--- src/rtl/vga_timing_pkg.sv ---
// Shared VGA raster timing definitions: 640x480@60 defaults, per-axis timing
// record and helpers that derive totals and sync windows from it.
package vga_timing_pkg;

  localparam int VGA_H_ACTIVE = 640;
  localparam int VGA_H_FP     = 16;
  localparam int VGA_H_SYNC   = 96;
  localparam int VGA_H_BP     = 48;
  localparam int VGA_V_ACTIVE = 480;
  localparam int VGA_V_FP     = 10;
  localparam int VGA_V_SYNC   = 2;
  localparam int VGA_V_BP     = 33;

  typedef struct packed {
    logic [15:0] active;
    logic [15:0] fp;
    logic [15:0] sync;
    logic [15:0] bp;
  } vga_axis_t;

  typedef struct packed {
    vga_axis_t h;
    vga_axis_t v;
  } vga_timing_t;

  function automatic vga_axis_t make_axis(input int active, input int fp,
                                          input int sync, input int bp);
    vga_axis_t a;
    a.active = 16'(active);
    a.fp     = 16'(fp);
    a.sync   = 16'(sync);
    a.bp     = 16'(bp);
    return a;
  endfunction

  function automatic int axis_total(input vga_axis_t a);
    return int'(a.active) + int'(a.fp) + int'(a.sync) + int'(a.bp);
  endfunction

  function automatic int sync_start(input vga_axis_t a);
    return int'(a.active) + int'(a.fp);
  endfunction

  // Half-open window [start, start+len), evaluated in 32-bit arithmetic.
  function automatic logic in_window(input int pos, input int start, input int len);
    return (pos >= start) && (pos < start + len);
  endfunction

endpackage

--- src/rtl/pix_en_div.sv ---
// Clock-enable divider: one-cycle strobe every DIV enabled cycles, registered.
// Enable low holds the phase and forces the strobe low; resuming keeps phase.
module pix_en_div #(
  parameter int DIV = 4,
  localparam int CNT_W = (DIV > 1) ? $clog2(DIV) : 1
) (
  input  logic clk,
  input  logic reset,
  input  logic enable,
  output logic strobe
);

  localparam logic [CNT_W-1:0] CNT_LAST = CNT_W'(DIV - 1);

  logic [CNT_W-1:0] cnt;

  always_ff @(posedge clk or posedge reset) begin
    if (reset) begin
      cnt    <= '0;
      strobe <= 1'b0;
    end else if (enable) begin
      if (cnt == CNT_LAST) begin
        cnt    <= '0;
        strobe <= 1'b1;
      end else begin
        cnt    <= cnt + CNT_W'(1);
        strobe <= 1'b0;
      end
    end else begin
      strobe <= 1'b0;
    end
  end

endmodule

--- src/rtl/vga_timing_gen.sv ---
// VGA raster generator: position, sync/blank decode and strobes all registered
// together, one cycle after each pixel strobe; enable low freezes everything.
module vga_timing_gen
  import vga_timing_pkg::*;
#(
  parameter int CLK_DIV   = 4,
  parameter int H_ACTIVE  = VGA_H_ACTIVE,
  parameter int H_FP      = VGA_H_FP,
  parameter int H_SYNC    = VGA_H_SYNC,
  parameter int H_BP      = VGA_H_BP,
  parameter int V_ACTIVE  = VGA_V_ACTIVE,
  parameter int V_FP      = VGA_V_FP,
  parameter int V_SYNC    = VGA_V_SYNC,
  parameter int V_BP      = VGA_V_BP,
  parameter bit HSYNC_POL = 1'b0,
  parameter bit VSYNC_POL = 1'b0,
  localparam vga_timing_t TIMING = '{h: make_axis(H_ACTIVE, H_FP, H_SYNC, H_BP),
                                     v: make_axis(V_ACTIVE, V_FP, V_SYNC, V_BP)},
  localparam int H_TOTAL  = axis_total(TIMING.h),
  localparam int V_TOTAL  = axis_total(TIMING.v),
  localparam int X_W      = $clog2(H_TOTAL),
  localparam int Y_W      = $clog2(V_TOTAL)
) (
  input  logic           CLK_40,
  input  logic           reset,
  input  logic           enable,
  output logic           pix_en,
  output logic [X_W-1:0] x_pos,
  output logic [Y_W-1:0] y_pos,
  output logic           hsync,
  output logic           vsync,
  output logic           active,
  output logic           line_start,
  output logic           frame_start
);

  localparam logic [X_W-1:0] X_LAST = X_W'(H_TOTAL - 1);
  localparam logic [Y_W-1:0] Y_LAST = Y_W'(V_TOTAL - 1);
  localparam int HS_START = sync_start(TIMING.h);
  localparam int VS_START = sync_start(TIMING.v);

  typedef enum logic {ST_IDLE, ST_RUN} state_t;

  state_t         state;
  logic [X_W-1:0] nx;
  logic [Y_W-1:0] ny;
  logic           hs_on;
  logic           vs_on;
  logic           act_on;

  pix_en_div #(.DIV(CLK_DIV)) u_pix_en_div (
    .clk    (CLK_40),
    .reset  (reset),
    .enable (enable),
    .strobe (pix_en)
  );

  // IDLE presents (0,0) on its first advance so the first displayed pixel is the origin.
  always_comb begin
    nx = x_pos;
    ny = y_pos;
    if (state == ST_IDLE) begin
      nx = '0;
      ny = '0;
    end else if (x_pos != X_LAST) begin
      nx = x_pos + X_W'(1);
    end else begin
      nx = '0;
      ny = (y_pos == Y_LAST) ? '0 : y_pos + Y_W'(1);
    end
  end

  always_comb begin
    hs_on  = in_window(int'(nx), HS_START, H_SYNC);
    vs_on  = in_window(int'(ny), VS_START, V_SYNC);
    act_on = (int'(nx) < H_ACTIVE) && (int'(ny) < V_ACTIVE);
  end

  always_ff @(posedge CLK_40 or posedge reset) begin
    if (reset) begin
      state       <= ST_IDLE;
      x_pos       <= '0;
      y_pos       <= '0;
      hsync       <= ~HSYNC_POL;
      vsync       <= ~VSYNC_POL;
      active      <= 1'b0;
      line_start  <= 1'b0;
      frame_start <= 1'b0;
    end else if (enable && pix_en) begin
      state       <= ST_RUN;
      x_pos       <= nx;
      y_pos       <= ny;
      hsync       <= hs_on ? HSYNC_POL : ~HSYNC_POL;
      vsync       <= vs_on ? VSYNC_POL : ~VSYNC_POL;
      active      <= act_on;
      line_start  <= (nx == '0);
      frame_start <= (nx == '0) && (ny == '0);
    end else begin
      line_start  <= 1'b0;
      frame_start <= 1'b0;
    end
  end

endmodule

--- config.mk ---
export PLATFORM = asap7
export DESIGN_NAME = vga_timing_gen
export DESIGN_NICKNAME = d
export VERILOG_FILES = /design/src/rtl/vga_timing_pkg.sv /design/src/rtl/pix_en_div.sv /design/src/rtl/vga_timing_gen.sv
export SDC_FILE = /design/constraint.sdc
export NUM_CORES = 1
export LEC_CHECK = 0
export BUFFER_PORTS_ARGS = -buffer_cell BUFx2_ASAP7_75t_R
export CAP_MARGIN = 20
export CORE_ASPECT_RATIO = 0.5
export CORE_MARGIN = 2
export CORE_UTILIZATION = 44
export CORNER = TC
export CTS_CLUSTER_SIZE = 12
export DETAILED_ROUTE_END_ITERATION = 8
export PLACE_DENSITY_LB_ADDON = 0.08
export SETUP_SLACK_MARGIN = 5.0
export SYNTH_ARGS = -nofsm -noshare
export SYNTH_HDL_FRONTEND = slang
export SYNTH_SLANG_ARGS = --single-unit
--- constraint.sdc ---
# times in ps, capacitances in fF
create_clock -name CLK_40 -period 410 [get_ports CLK_40]
set_input_delay 0 -clock CLK_40 [delete_from_list [all_inputs] [get_ports CLK_40]]
set_output_delay 0 -clock CLK_40 [all_outputs]
set_load 1 [all_outputs]
=== Word-level counts from Yosys, hierarchy flattened ===
Cells that the tools add are included.

* Register bits after elaboration: 29
* Bits of input ports: 3
* Output and inout bits: 26
* Word-level logic and storage cells: 41

* Add/subtract/negate cells: 3
* $lt $le $gt $ge: 6
* Eq/ne operators: 3
* Multiplexer cells: 12
* Reduce and logical (&&, ||, !) cells: 7

{| class="wikitable"
|+ Operators by type and width
! cell !! count
|-
| $mux 10 || 5
|-
| $add 10x1->10 const B || 2
|-
| $logic_not 10->1 || 2
|-
| $lt 10x10->1 const B || 2
|-
| $lt 10x9->1 const B || 2
|-
| $eq 10x10->1 const B || 1
|-
| $ge 10x10->1 const B || 1
|-
| $ge 10x9->1 const B || 1
|-
| $ne 10x10->1 const B || 1
|-
| $mux 1 || 6
|-
| $logic_and 1x1->1 || 5
|-
| $add 2x1->2 const B || 1
|-
| $eq 2x2->1 const B || 1
|-
| $mux 2 || 1
|}

=== Logic depth before layout (Yosys ltp) ===
Gate-level depths: netlist of run 1.

* Depth after elaboration: 7
* Depth in mapped cells: 8
* Gate-level depth less buffers: 6

=== Modules after synthesis ===
Synthesis of run 1 repeated with hierarchy kept, for this count alone.

* Cell total of the unflattened synthesis: 229
* Area total of the unflattened synthesis: 29.597 µm²

{| class="wikitable"
|+ Modules (own cells, without submodules)
! module !! instances !! cells an instance !! area each (µm²) !! seq. area each (µm²)
|-
| vga_timing_gen || 1 || 217 || 27.585 || 9.856
|-
| pix_en_div || 1 || 12 || 2.012 || 1.137
|}

=== Worst setup path after synthesis of run 1 ===
Ideal clock, no wire load.

* Path kind: register to register
* From: register x_pos[0]
* To: register active
* Library setup time: 8.6 ps
* Arrival: 353.2 ps
* Data required time: 401.4 ps
* Slack: 48.2 ps
* Cell stages (with the launch flop): 9
* Buffers on the path: 2
* Clock period less this slack: 361.8 ps
* Cells stage by stage: DFFASRHQNx1 > OR5x1 > BUFx6f > OR4x1 > BUFx6f > OA21x2 > OR3x1 > OR5x1 > AO32x2

* Longest elaborated chain between the ends: 5
* Elaborated cells between the ends (all ways): 9
* Those cells by class: 1 x add/sub; 2 x order compare; 1 x eq/ne; 4 x mux; 1 x reduce/logical

{| class="wikitable"
|+ RTL lines
! item !! RTL line !! RTL
|-
| start: declaration || vga_timing_gen.sv:28 || <nowiki>output logic [X_W-1:0] x_pos,</nowiki>
|-
| start signal: assignment || vga_timing_gen.sv:91 || <nowiki>x_pos <= nx;</nowiki>
|-
| $add 10x1->10 / $ne 10x10->1 (equally long branches) || vga_timing_gen.sv:66, vga_timing_gen.sv:65 ||
|-
| $mux 10 || vga_timing_gen.sv:65 || <nowiki>end else if (x_pos != X_LAST) begin</nowiki>
|-
| $mux 10 || vga_timing_gen.sv:62 || <nowiki>if (state == ST_IDLE) begin</nowiki>
|-
| $lt 10x10->1 / $lt 10x9->1 (equally long branches) || vga_timing_gen.sv:76 || <nowiki>act_on = (int'(nx) < H_ACTIVE) && (int'(ny) < V_ACTIVE);</nowiki>
|-
| $logic_and 1x1->1 * || vga_timing_gen.sv:76 ||
|-
| end signal: assignment || vga_timing_gen.sv:95 || <nowiki>active <= act_on;</nowiki>
|-
| end: declaration || vga_timing_gen.sv:32 || <nowiki>output logic active,</nowiki>
|}

Mark *: on every way between the ends. The rest lies on a longest branch, timed or not.
A chain may end at the register's enable or synchronous reset.

=== Final worst setup path of run 1 ===
* From: register x_pos[3]
* To: register active

The elaborated chain is that of the path after synthesis.

==> results.sh, run 1 <==
export IMPL_synthMostInstantiatedCell="INVx1"
export IMPL_cp_endpoint="active"
export IMPL_critPathBufInv=0
export IMPL_max_slew_margin_pct=74.5
export IMPL_synthTopCellsByCount="32 x INVx1, 29 x DFFASRHQNx1, 22 x AO21x1"
export IMPL_slowest_stage="DFFASRHQNx1"
export IMPL_grt_overflow=0
export IMPL_outcome="finished clean"
export IMPL_fmax_mhz=2690
export IMPL_drt_first_iter_violations=19
export IMPL_antenna_left=0
export IMPL_grt_usage_pct=5.52
export IMPL_start_kind="register"
export IMPL_fin_worst_skew_ps=3.30
export IMPL_p_leak_nw=25.1
export IMPL_synth_area_leaders="DFFASRHQNx1 40%, AO21x1 7.1%, INVx1 5.1%, OAI21x1 3.9%, OA21x2 3.7%"
export IMPL_cts_buffer_depth=2
export IMPL_r2r_end="active"
export IMPL_dpl_hpwl_um=483
export IMPL_fin_crit_sh_pct=90.8
export IMPL_maxCapViolCount=0
export IMPL_min_period_ps=372
export IMPL_dr_pass1_iters=2
export IMPL_via_per_inst=7.11
export IMPL_die_height_um=9.56
export IMPL_slowest_delay_ps=75
export IMPL_finalInstanceArea_sq_um=32.9
export IMPL_cts_resized=0
export IMPL_worstRegToRegCells=6
export IMPL_h_tree_depth=2
export IMPL_fillers=325
export IMPL_diodes=0
export IMPL_postCtsSetupBuffers=0
export IMPL_root_buffer="BUFx4"
export IMPL_ys_ff_latch=29
export IMPL_yosysUniqueCellTypes=35
export IMPL_max_vdd_ir_drop_v=0.00503
export IMPL_grt_pass1_vias=1997
export IMPL_clk_pin_slew_ps=19
export IMPL_drt_drc_violations_left=0
export IMPL_final_util_pct=55.0
export IMPL_path_cells="OR5x1 > OR3x1 > OA21x2 > OR3x1 > OR5x1 > AO32x2"
export IMPL_cp_depth=6
export IMPL_p_per_area_nw_per_um2=10500
export IMPL_syn_avg_cell_area_sq_um=0.135
export IMPL_wl_per_cell_um=2.05
export IMPL_io_buffers=28
export IMPL_die_area_sq_um=145
export IMPL_r2r_setup_slack_ps=38
export IMPL_endpoint_kind="register"
export IMPL_gp_congestion=0.542
export IMPL_yosys_area_top_type="DFFASRHQNx1"
export IMPL_rsz0062_at_grt="no"
export IMPL_grt_pass1_wl_mm=1.02
export IMPL_syn_inst=202
export IMPL_drive_gt1_share_pct=29.2
export IMPL_synth_area_sq_um=27.2
export IMPL_cts_sinks=29
export IMPL_fin_nets=275
export IMPL_fin_setup_tns_ps=0
export IMPL_core_area_sq_um=59.8
export IMPL_start_util_pct=45.5
export IMPL_area_growth_pct=20.8
export IMPL_vias=2212
export IMPL_pre_cts_ws_ps=43.2
export IMPL_grt_max_degree=26
export IMPL_worstPathRequired_ps=458
export IMPL_yosysTopAreaCellShare_pct=40.4
export IMPL_drt_total_wl_um=639
export IMPL_slew_violations=0
export IMPL_hold_path_class="in2async"
export IMPL_setup_violations=0
export IMPL_crit_start="x_pos[3]"
export IMPL_insertion_delay_ps=54
export IMPL_reg2reg_from="x_pos[3]"
export IMPL_die_w_um=15.1
export IMPL_yosys_warnings=1
export IMPL_async_flop_share_pct=100
export IMPL_dpl_cell_area_sq_um=31.7
export IMPL_yosysSeqAreaShare_pct=40.4
export IMPL_crit_family="simple AND/OR/NAND/NOR gates"
export IMPL_cts_tree="done"
export IMPL_cts_buffers=5
export IMPL_rows=20
export IMPL_crit_path_max_fanout=9
export IMPL_synth_flop_cell="DFFASRHQNx1"
export IMPL_io_pin_count=29
export IMPL_tightest_slew_ps=81.5
export IMPL_crit_arrival_ps=421
export IMPL_crit_type="reg2reg"
export IMPL_hold_viol_final=0
export IMPL_worst_slack_ps=37.7
==> metrics by stage <==
step / hold slack [ps] / total power, mW / instances
final: 2.53 / 0.346 / 311
after global routing: 3.91 / 0.360 / 311
after CTS: 4.27 / 0.348 / 311
after detailed placement: 14.6 / 0.288 / 299
after global placement: 14.0 / 0.287 / 299
after floorplan: 34.1 / 0.244 / 230
==> kinds of logic after synthesis <==
kind of cell / synth area share [%]
flip-flops: 40.4
buffers and inverters: 8.41
AO/OA/AOI/OAI: 24.2
AND/OR/NAND/NOR: 24.5
XOR/XNOR: 2.36
other: 0.161
==> how the worst min path moves through the flow <==
stage / from / end / slack (ps) / depth (start not counted)
CTS: reset / x_pos[9] / 4 / 5
floorplan: enable / u_pix_en_div.cnt[1] / 34 / 3
global route: reset / x_pos[7] / 4 / 5
detailed placement: reset / x_pos[5] / 15 / 2
finish: reset / x_pos[6] / 3 / 5
global placement: reset / x_pos[6] / 14 / 2
==> metal layers <==
layer / global-route usage [%] / routed length (um)
M2: 13.2 / 264
M3: 10.3 / 289
M4: 2.18 / 69
M5: 1.16 / 16
M6: 0 / 0
M7: 0 / 0
==> cell usage in the layout, fill, tap and decap left out, drive strengths merged, types with 4 or more instances in the layout <==
master / n
BUF: 51
INV: 32
DFFASRHQN: 29
TIEHI: 29
AO21: 22
OR3: 10
OA21: 10
NOR2: 10
OAI21: 9
AND3: 8
OR5: 7
NAND2: 7
OR4: 7
AND4: 5
AND2: 4
XNOR2: 4
AO22: 4
OR2: 4
==> state kept, by name, indices dropped and copies added (netlist names) <==
register             count
frame_start              1
state                    1
line_start               1
x_pos                   10
hsync                    1
active                   1
u_pix_en_div.strobe      1
u_pix_en_div.cnt         2
y_pos                   10
vsync                    1
==> final cells by class <==
type | instances | area (sq um) | area share [%]
Multi-Input combinational cell | 130 | 13.9 | 42.3
Sequential cell | 29 | 11.0 | 33.4
Timing Repair Buffer | 45 | 3.44 | 10.5
Inverter | 32 | 1.40 | 4.26
Tie cell | 29 | 1.27 | 3.86
Tap cell | 40 | 1.17 | 3.55
Clock buffer | 6 | 0.714 | 2.17
==> where the power goes <==
group | internal, mW | switching [mW]
Clock | 0.0322 | 0.0277
Combinational | 0.0786 | 0.0915
Sequential | 0.0990 | 0.0170
Total | 0.210 | 0.136
==> what timing repair did <==
item | CTS | global route
hold endpoints to repair | 12 | 0
hold buffers | 6 | 0
setup endpoints to repair | 0 | 0
==> tightest hold or removal path, delay by kind of cell <==
kind | cells | cell delay, ps
buffers and inverters | 5 | 87
(Power assumes the default switching activity.)
==> inputs of run 2 (changes only) <==
Settings changed: CELL_PAD_IN_SITES_DETAIL_PLACEMENT from default to 0, CELL_PAD_IN_SITES_GLOBAL_PLACEMENT from default to 1, CORE_ASPECT_RATIO 0.5 to default.
==> results.sh, run 2 (synthesized netlist as in run 1, its figures left out) <==
export IMPL_diodes=0
export IMPL_core_area_sq_um=58.8
export IMPL_antenna_left=0
export IMPL_dpl_hpwl_um=450
export IMPL_postCtsSetupBuffers=0
export IMPL_grt_pass1_vias=1968
export IMPL_m2_length_um=242
export IMPL_rsz0062_at_grt="no"
export IMPL_slowest_stage="DFFASRHQNx1"
export IMPL_p_leak_nw=24.3
export IMPL_pwr_share_seq_pct=35.5
export IMPL_r2r_setup_slack_ps=42
export IMPL_max_vdd_ir_drop_v=0.00175
export IMPL_crit_arrival_ps=414
export IMPL_die_area_sq_um=141
export IMPL_cts_buffer_depth=2
export IMPL_fin_worst_skew_ps=4.03
export IMPL_top_layer="M5"
export IMPL_grt_usage_pct=5.55
export IMPL_setup_violations=0
export IMPL_p_per_area_nw_per_um2=10100
export IMPL_p_comb_share_pct=50.1
export IMPL_crit_type="reg2reg"
export IMPL_p_sw_mw=0.137
export IMPL_endpoint_kind="register"
export IMPL_fin_setup_tns_ps=0
export IMPL_layout_commonest_cell="BUFx2"
export IMPL_hold_slack_ps=4.40
export IMPL_via_per_inst=6.78
export IMPL_vias=2205
export IMPL_h_tree_depth=2
export IMPL_switching_share_pct=41.3
export IMPL_grt_max_degree=26
export IMPL_gp_congestion=0.545
export IMPL_dr_pass1_iters=4
export IMPL_hold_viol_final=0
export IMPL_layout_common_cells="40 x BUFx2, 32 x INVx1, 29 x DFFASRHQNx1, 29 x TIEHIx1, 22 x AO21x1"
export IMPL_min_period_ps=368
export IMPL_max_slew_margin_pct=42.9
export IMPL_io_buffers=28
export IMPL_wl_m3_um=285
export IMPL_grt_overflow=0
export IMPL_wl_per_cell_um=1.89
export IMPL_hold_path_class="in2async"
export IMPL_worst_slack_ps=42.1
export IMPL_fmax_mhz=2720
export IMPL_cts_sinks=29
export IMPL_wl_m4_um=71
export IMPL_slowest_delay_ps=78
export IMPL_cts_buffers=5
export IMPL_maxCapViolCount=0
export IMPL_power_frac_clock_pct=14.4
export IMPL_io_pin_count=29
export IMPL_start_util_pct=46.3
export IMPL_grt_pass1_wl_mm=1.00
export IMPL_worstPathRequired_ps=456
export IMPL_top_regs="x_pos: 10 flops, y_pos: 10 flops, u_pix_en_div.cnt: 2 flops"
export IMPL_crit_path_max_fanout=6
export IMPL_path_cells="OR5x1 > OR4x1 > OA21x2 > OR3x1 > OR5x1 > AO32x2"
export IMPL_outcome="finished clean"
export IMPL_fin_crit_sh_pct=89.7
export IMPL_drive_gt1_share_pct=28.6
export IMPL_tightest_slew_ps=183
export IMPL_critPathMostFrequentCell="OR5x1"
export IMPL_fin_nets=271
export IMPL_drt_total_wl_um=614
export IMPL_clk_pin_slew_ps=28
export IMPL_pre_cts_ws_ps=48.7
export IMPL_start_kind="register"
export IMPL_drt_first_iter_violations=75
export IMPL_root_buffer="BUFx2"
export IMPL_rows=28
export IMPL_p_int_mw=0.194
export IMPL_critPathBufInv=0
export IMPL_die_w_um=11.9
export IMPL_area_growth_pct=20.8
export IMPL_crit_family="simple AND/OR/NAND/NOR gates"
export IMPL_drt_drc_violations_left=0
export IMPL_insertion_delay_ps=51
export IMPL_cts_tree="done"
export IMPL_die_height_um=11.9
export IMPL_slew_violations=0
run 2: changes by cell type in the layout (fill, tap and decap cells not counted), sizes merged:
cell	previous run	this run
BUF	51	49
run 2: timing repair:
item,in CTS,in global routing
gates resized for setup,0,0
hold buffers,4,0
endpoints found under the hold margin,23,0
run 2: power by group through the flow:
stage / clock network [mW] / registers (mW) / logic (mW)
floorplan: 0 / 0.122 / 0.122
global placement: 0 / 0.119 / 0.165
detailed placement: 0 / 0.120 / 0.166
CTS: 0.0489 / 0.117 / 0.167
global route: 0.0522 / 0.119 / 0.176
finish: 0.0479 / 0.118 / 0.166
run 2: per-layer routing:
layer	vias to the layer above	track usage [%]
M4	18	2.60
M7	-	0
M6	0	0
M3	138	10.3
M5	0	1.45
M1	816	-
M2	1233	12.7
run 2: area by class of cell:
type                       instances  area, sq um
clock buffer                       8        0.583
fill                             359         25.9
inverter                          32         1.40
multi-input combinational        130         13.9
sequential                        29         11.0
tap                               56         1.63
tie                               29         1.27
timing repair buffer              41         3.12
run 2: worst paths after layout:
path,from,end,cells past startpoint
worst max-delay path,x_pos[3],active,6
worst min-delay path,reset,y_pos[2],3
worst max register to register,x_pos[3],active,6
worst min register to register,u_pix_en_div.cnt[1],u_pix_en_div.cnt[1],3
max in group asynchronous,reset,line_start,4
min in group CLK_40,enable,u_pix_en_div.cnt[0],4
run 2: stage by stage:
stage | util [%] | cell area, sq um | power (mW) | cells
4_1_cts | 56.0 | 32.9 | 0.333 | 325
5_1_grt | 56.0 | 32.9 | 0.347 | 325
2_1_floorplan | - | 28.4 | 0.244 | 230
6_report | 56.0 | 32.9 | 0.331 | 325
3_5_place_dp | 54.5 | 32.0 | 0.286 | 313
3_3_place_gp | 54.5 | 32.0 | 0.285 | 313
run 2: worst reg2reg max path, stage by stage, from the launching register on:
cell and delay (ps):
DFFASRHQNx1 78, OR5x1 60, OR4x1 59, OA21x2 36
OR3x1 36, OR5x1 54, AO32x2 40
==> inputs of run 3 (changes only) <==
Settings changed: ABC_AREA from default to 1.
==> results.sh, run 3 <==
export IMPL_outcome="finished clean"
export IMPL_syn_inst=250
export IMPL_p_sw_mw=0.212
export IMPL_min_period_ps=325
export IMPL_cts_buffers=5
export IMPL_hold_slack_ps=6.49
export IMPL_async_flop_share_pct=100
export IMPL_io_pin_count=29
export IMPL_layout_commonest_cell="NOR2x1"
export IMPL_hold_viol_final=0
export IMPL_crit_type="reg2reg"
export IMPL_grt_overflow=0
export IMPL_pwr_share_seq_pct=33.7
export IMPL_critPathBufInv=1
export IMPL_multiInputGateArea_sq_um=17.9
export IMPL_slowest_delay_ps=81
export IMPL_crit_path_max_fanout=5
export IMPL_worstPathRequired_ps=446
export IMPL_p_int_mw=0.260
export IMPL_area_growth_pct=18.3
export IMPL_diodes=0
export IMPL_top_regs="x_pos: 10 flops, y_pos: 10 flops, u_pix_en_div.cnt: 2 flops"
export IMPL_fin_setup_tns_ps=0
export IMPL_fin_nets=315
export IMPL_synth_area_leaders="DFFASRHQNx1 35%, NOR2x1 12%, NAND2x1 9.1%, AOI21x1 5.5%, OAI21x1 4.8%"
export IMPL_synth_comb_area_leader="simple AND/OR/NAND/NOR gates"
export IMPL_max_vdd_ir_drop_v=0.00244
export IMPL_critPathMostFrequentCell="NAND2x1"
export IMPL_clk_pin_slew_ps=29
export IMPL_antenna_left=0
export IMPL_synth_flop_cell="DFFASRHQNx1"
export IMPL_root_buffer="BUFx2"
export IMPL_wl_per_cell_um=1.68
export IMPL_grt_pass1_vias=2042
export IMPL_core_area_sq_um=68.2
export IMPL_cts_tree="done"
export IMPL_fmax_mhz=3080
export IMPL_yosysUniqueCellTypes=32
export IMPL_final_util_pct=54.9
export IMPL_max_slew_margin_pct=52.2
export IMPL_fin_worst_skew_ps=4.52
export IMPL_hold_path_class="in2reg"
export IMPL_gp_congestion=0.574
export IMPL_yosys_area_top_type="DFFASRHQNx1"
export IMPL_dpl_hpwl_um=502
export IMPL_syn_avg_cell_area_sq_um=0.126
export IMPL_synth_xor_area_share_pct=3.04
export IMPL_start_util_pct=46.3
export IMPL_drt_first_iter_violations=48
export IMPL_cts_sinks=29
export IMPL_power_frac_clock_pct=13.7
export IMPL_synth_compound_area_share_pct=19.5
export IMPL_p_comb_share_pct=52.6
export IMPL_drt_drc_violations_left=0
export IMPL_die_area_sq_um=156
export IMPL_grt_usage_pct=5.21
export IMPL_synthAdderAreaFrac_pct=0
export IMPL_postCtsSetupBuffers=0
export IMPL_dr_pass1_iters=3
export IMPL_cts_buffer_depth=2
export IMPL_drt_total_wl_um=625
export IMPL_p_leak_nw=26.4
export IMPL_via_per_inst=5.85
export IMPL_layout_common_cells="44 x NOR2x1, 38 x BUFx2, 33 x INVx1, 33 x NAND2x1"
export IMPL_yosysTopAreaCellShare_pct=34.8
export IMPL_crit_arrival_ps=361
export IMPL_synthMostInstantiatedCell="NOR2x1"
export IMPL_die_height_um=12.5
export IMPL_die_w_um=12.5
export IMPL_io_buffers=28
export IMPL_vias=2183
export IMPL_grt_pass1_wl_mm=1.03
export IMPL_synth_area_sq_um=31.6
export IMPL_yosysSeqAreaShare_pct=34.8
export IMPL_synthTopCellsByCount="44 x NOR2x1, 33 x INVx1, 33 x NAND2x1, 29 x DFFASRHQNx1"
export IMPL_fin_crit_sh_pct=79.2
export IMPL_synthSimpleGateAreaFrac_pct=34.2
export IMPL_tightest_slew_ps=153
export IMPL_ys_ff_latch=29
export IMPL_maxCapViolCount=0
export IMPL_rsz0062_at_grt="no"
export IMPL_power_mw=0.472
export IMPL_insertion_delay_ps=50
export IMPL_cts_hold_buffers_added=4
export IMPL_slowest_stage="DFFASRHQNx1"
export IMPL_grt_max_degree=21
export IMPL_switching_share_pct=45.0
export IMPL_endpoint_kind="register"
export IMPL_h_tree_depth=2
export IMPL_start_kind="register"
export IMPL_regArea_sq_um=11.0
export IMPL_cts_resized=0
export IMPL_rows=30
export IMPL_drive_gt1_share_pct=24.6
export IMPL_p_per_area_nw_per_um2=12600
export IMPL_yosys_warnings=1
export IMPL_setup_violations=0
export IMPL_crit_family="simple AND/OR/NAND/NOR gates"
export IMPL_slew_violations=0
export IMPL_path_cells="NOR2x1 > NAND2x1 > NOR2x1 > NAND2x1 > OAI21x1 > NAND2x1 > OAI21x1 > INVx1 > NAND2x1 > NOR2x1"
export IMPL_fillers=406
==> run 3: worst reg2reg max path, stage by stage (launching register included) <==
cell and delay [ps]:
DFFASRHQNx1 81, NOR2x1 43, NAND2x1 41, NOR2x1 25, NAND2x1 24, OAI21x1 18
NAND2x1 25, OAI21x1 17, INVx1 14, NAND2x1 12, NOR2x1 12
==> run 3: cells by family after synthesis <==
group                  after synthesis
AO/OA/AOI/OAI                       56
other                                1
buffers and inverters               49
flip-flops                          29
XOR/XNOR                             6
AND/OR/NAND/NOR                    109
==> run 3: per-stage QoR <==
stage | area [sq um] | worst slack [ps] | std cells
final | 37.4 | 85.3 | 373
after global routing | 37.4 | 71.3 | 373
after CTS | 37.4 | 85.7 | 373
after detailed placement | 36.3 | 86.7 | 361
after global placement | 36.3 | 85.8 | 361
after floorplan | 32.8 | 111 | 278
==> run 3: area by class of cell <==
type | count | area share [%]
inverter | 40 | 5.22
multi-input combinational | 171 | 47.9
tie | 29 | 3.39
sequential | 29 | 29.4
timing repair buffer | 36 | 7.17
clock buffer | 8 | 2.26
tap | 60 | 4.67
==> run 3: routing by layer <==
layer  up-vias  global-route usage [%]  wire (um)
M7           -                       0          0
M5           0                    1.33         20
M3          81                    10.3        300
M1         879                       -          -
M2        1203                    11.7        258
M6           0                       0          0
M4          20                    1.93         46
==> run 3: power groups by stage <==
| stage | combinational, mW | sequential, mW | clock [mW] |
|---|---|---|---|
| final | 0.248 | 0.159 | 0.0646 |
| after global routing | 0.263 | 0.162 | 0.0686 |
| after CTS | 0.252 | 0.159 | 0.0656 |
| after detailed placement | 0.250 | 0.162 | 0 |
| after global placement | 0.250 | 0.162 | 0 |
| after floorplan | 0.209 | 0.151 | 0 |
==> run 3: worst paths after layout <==
check	startpoint	end	slack [ps]	cells after the start
hold reg to reg	u_pix_en_div.cnt[1]	u_pix_en_div.strobe	58	1
setup / recovery	y_pos[0]	frame_start	85	10
setup reg to reg	y_pos[0]	frame_start	85	10
hold / removal	enable	u_pix_en_div.strobe	6	5
max in group asynchronous	reset	vsync	287	5
min in group asynchronous	reset	x_pos[2]	14	4
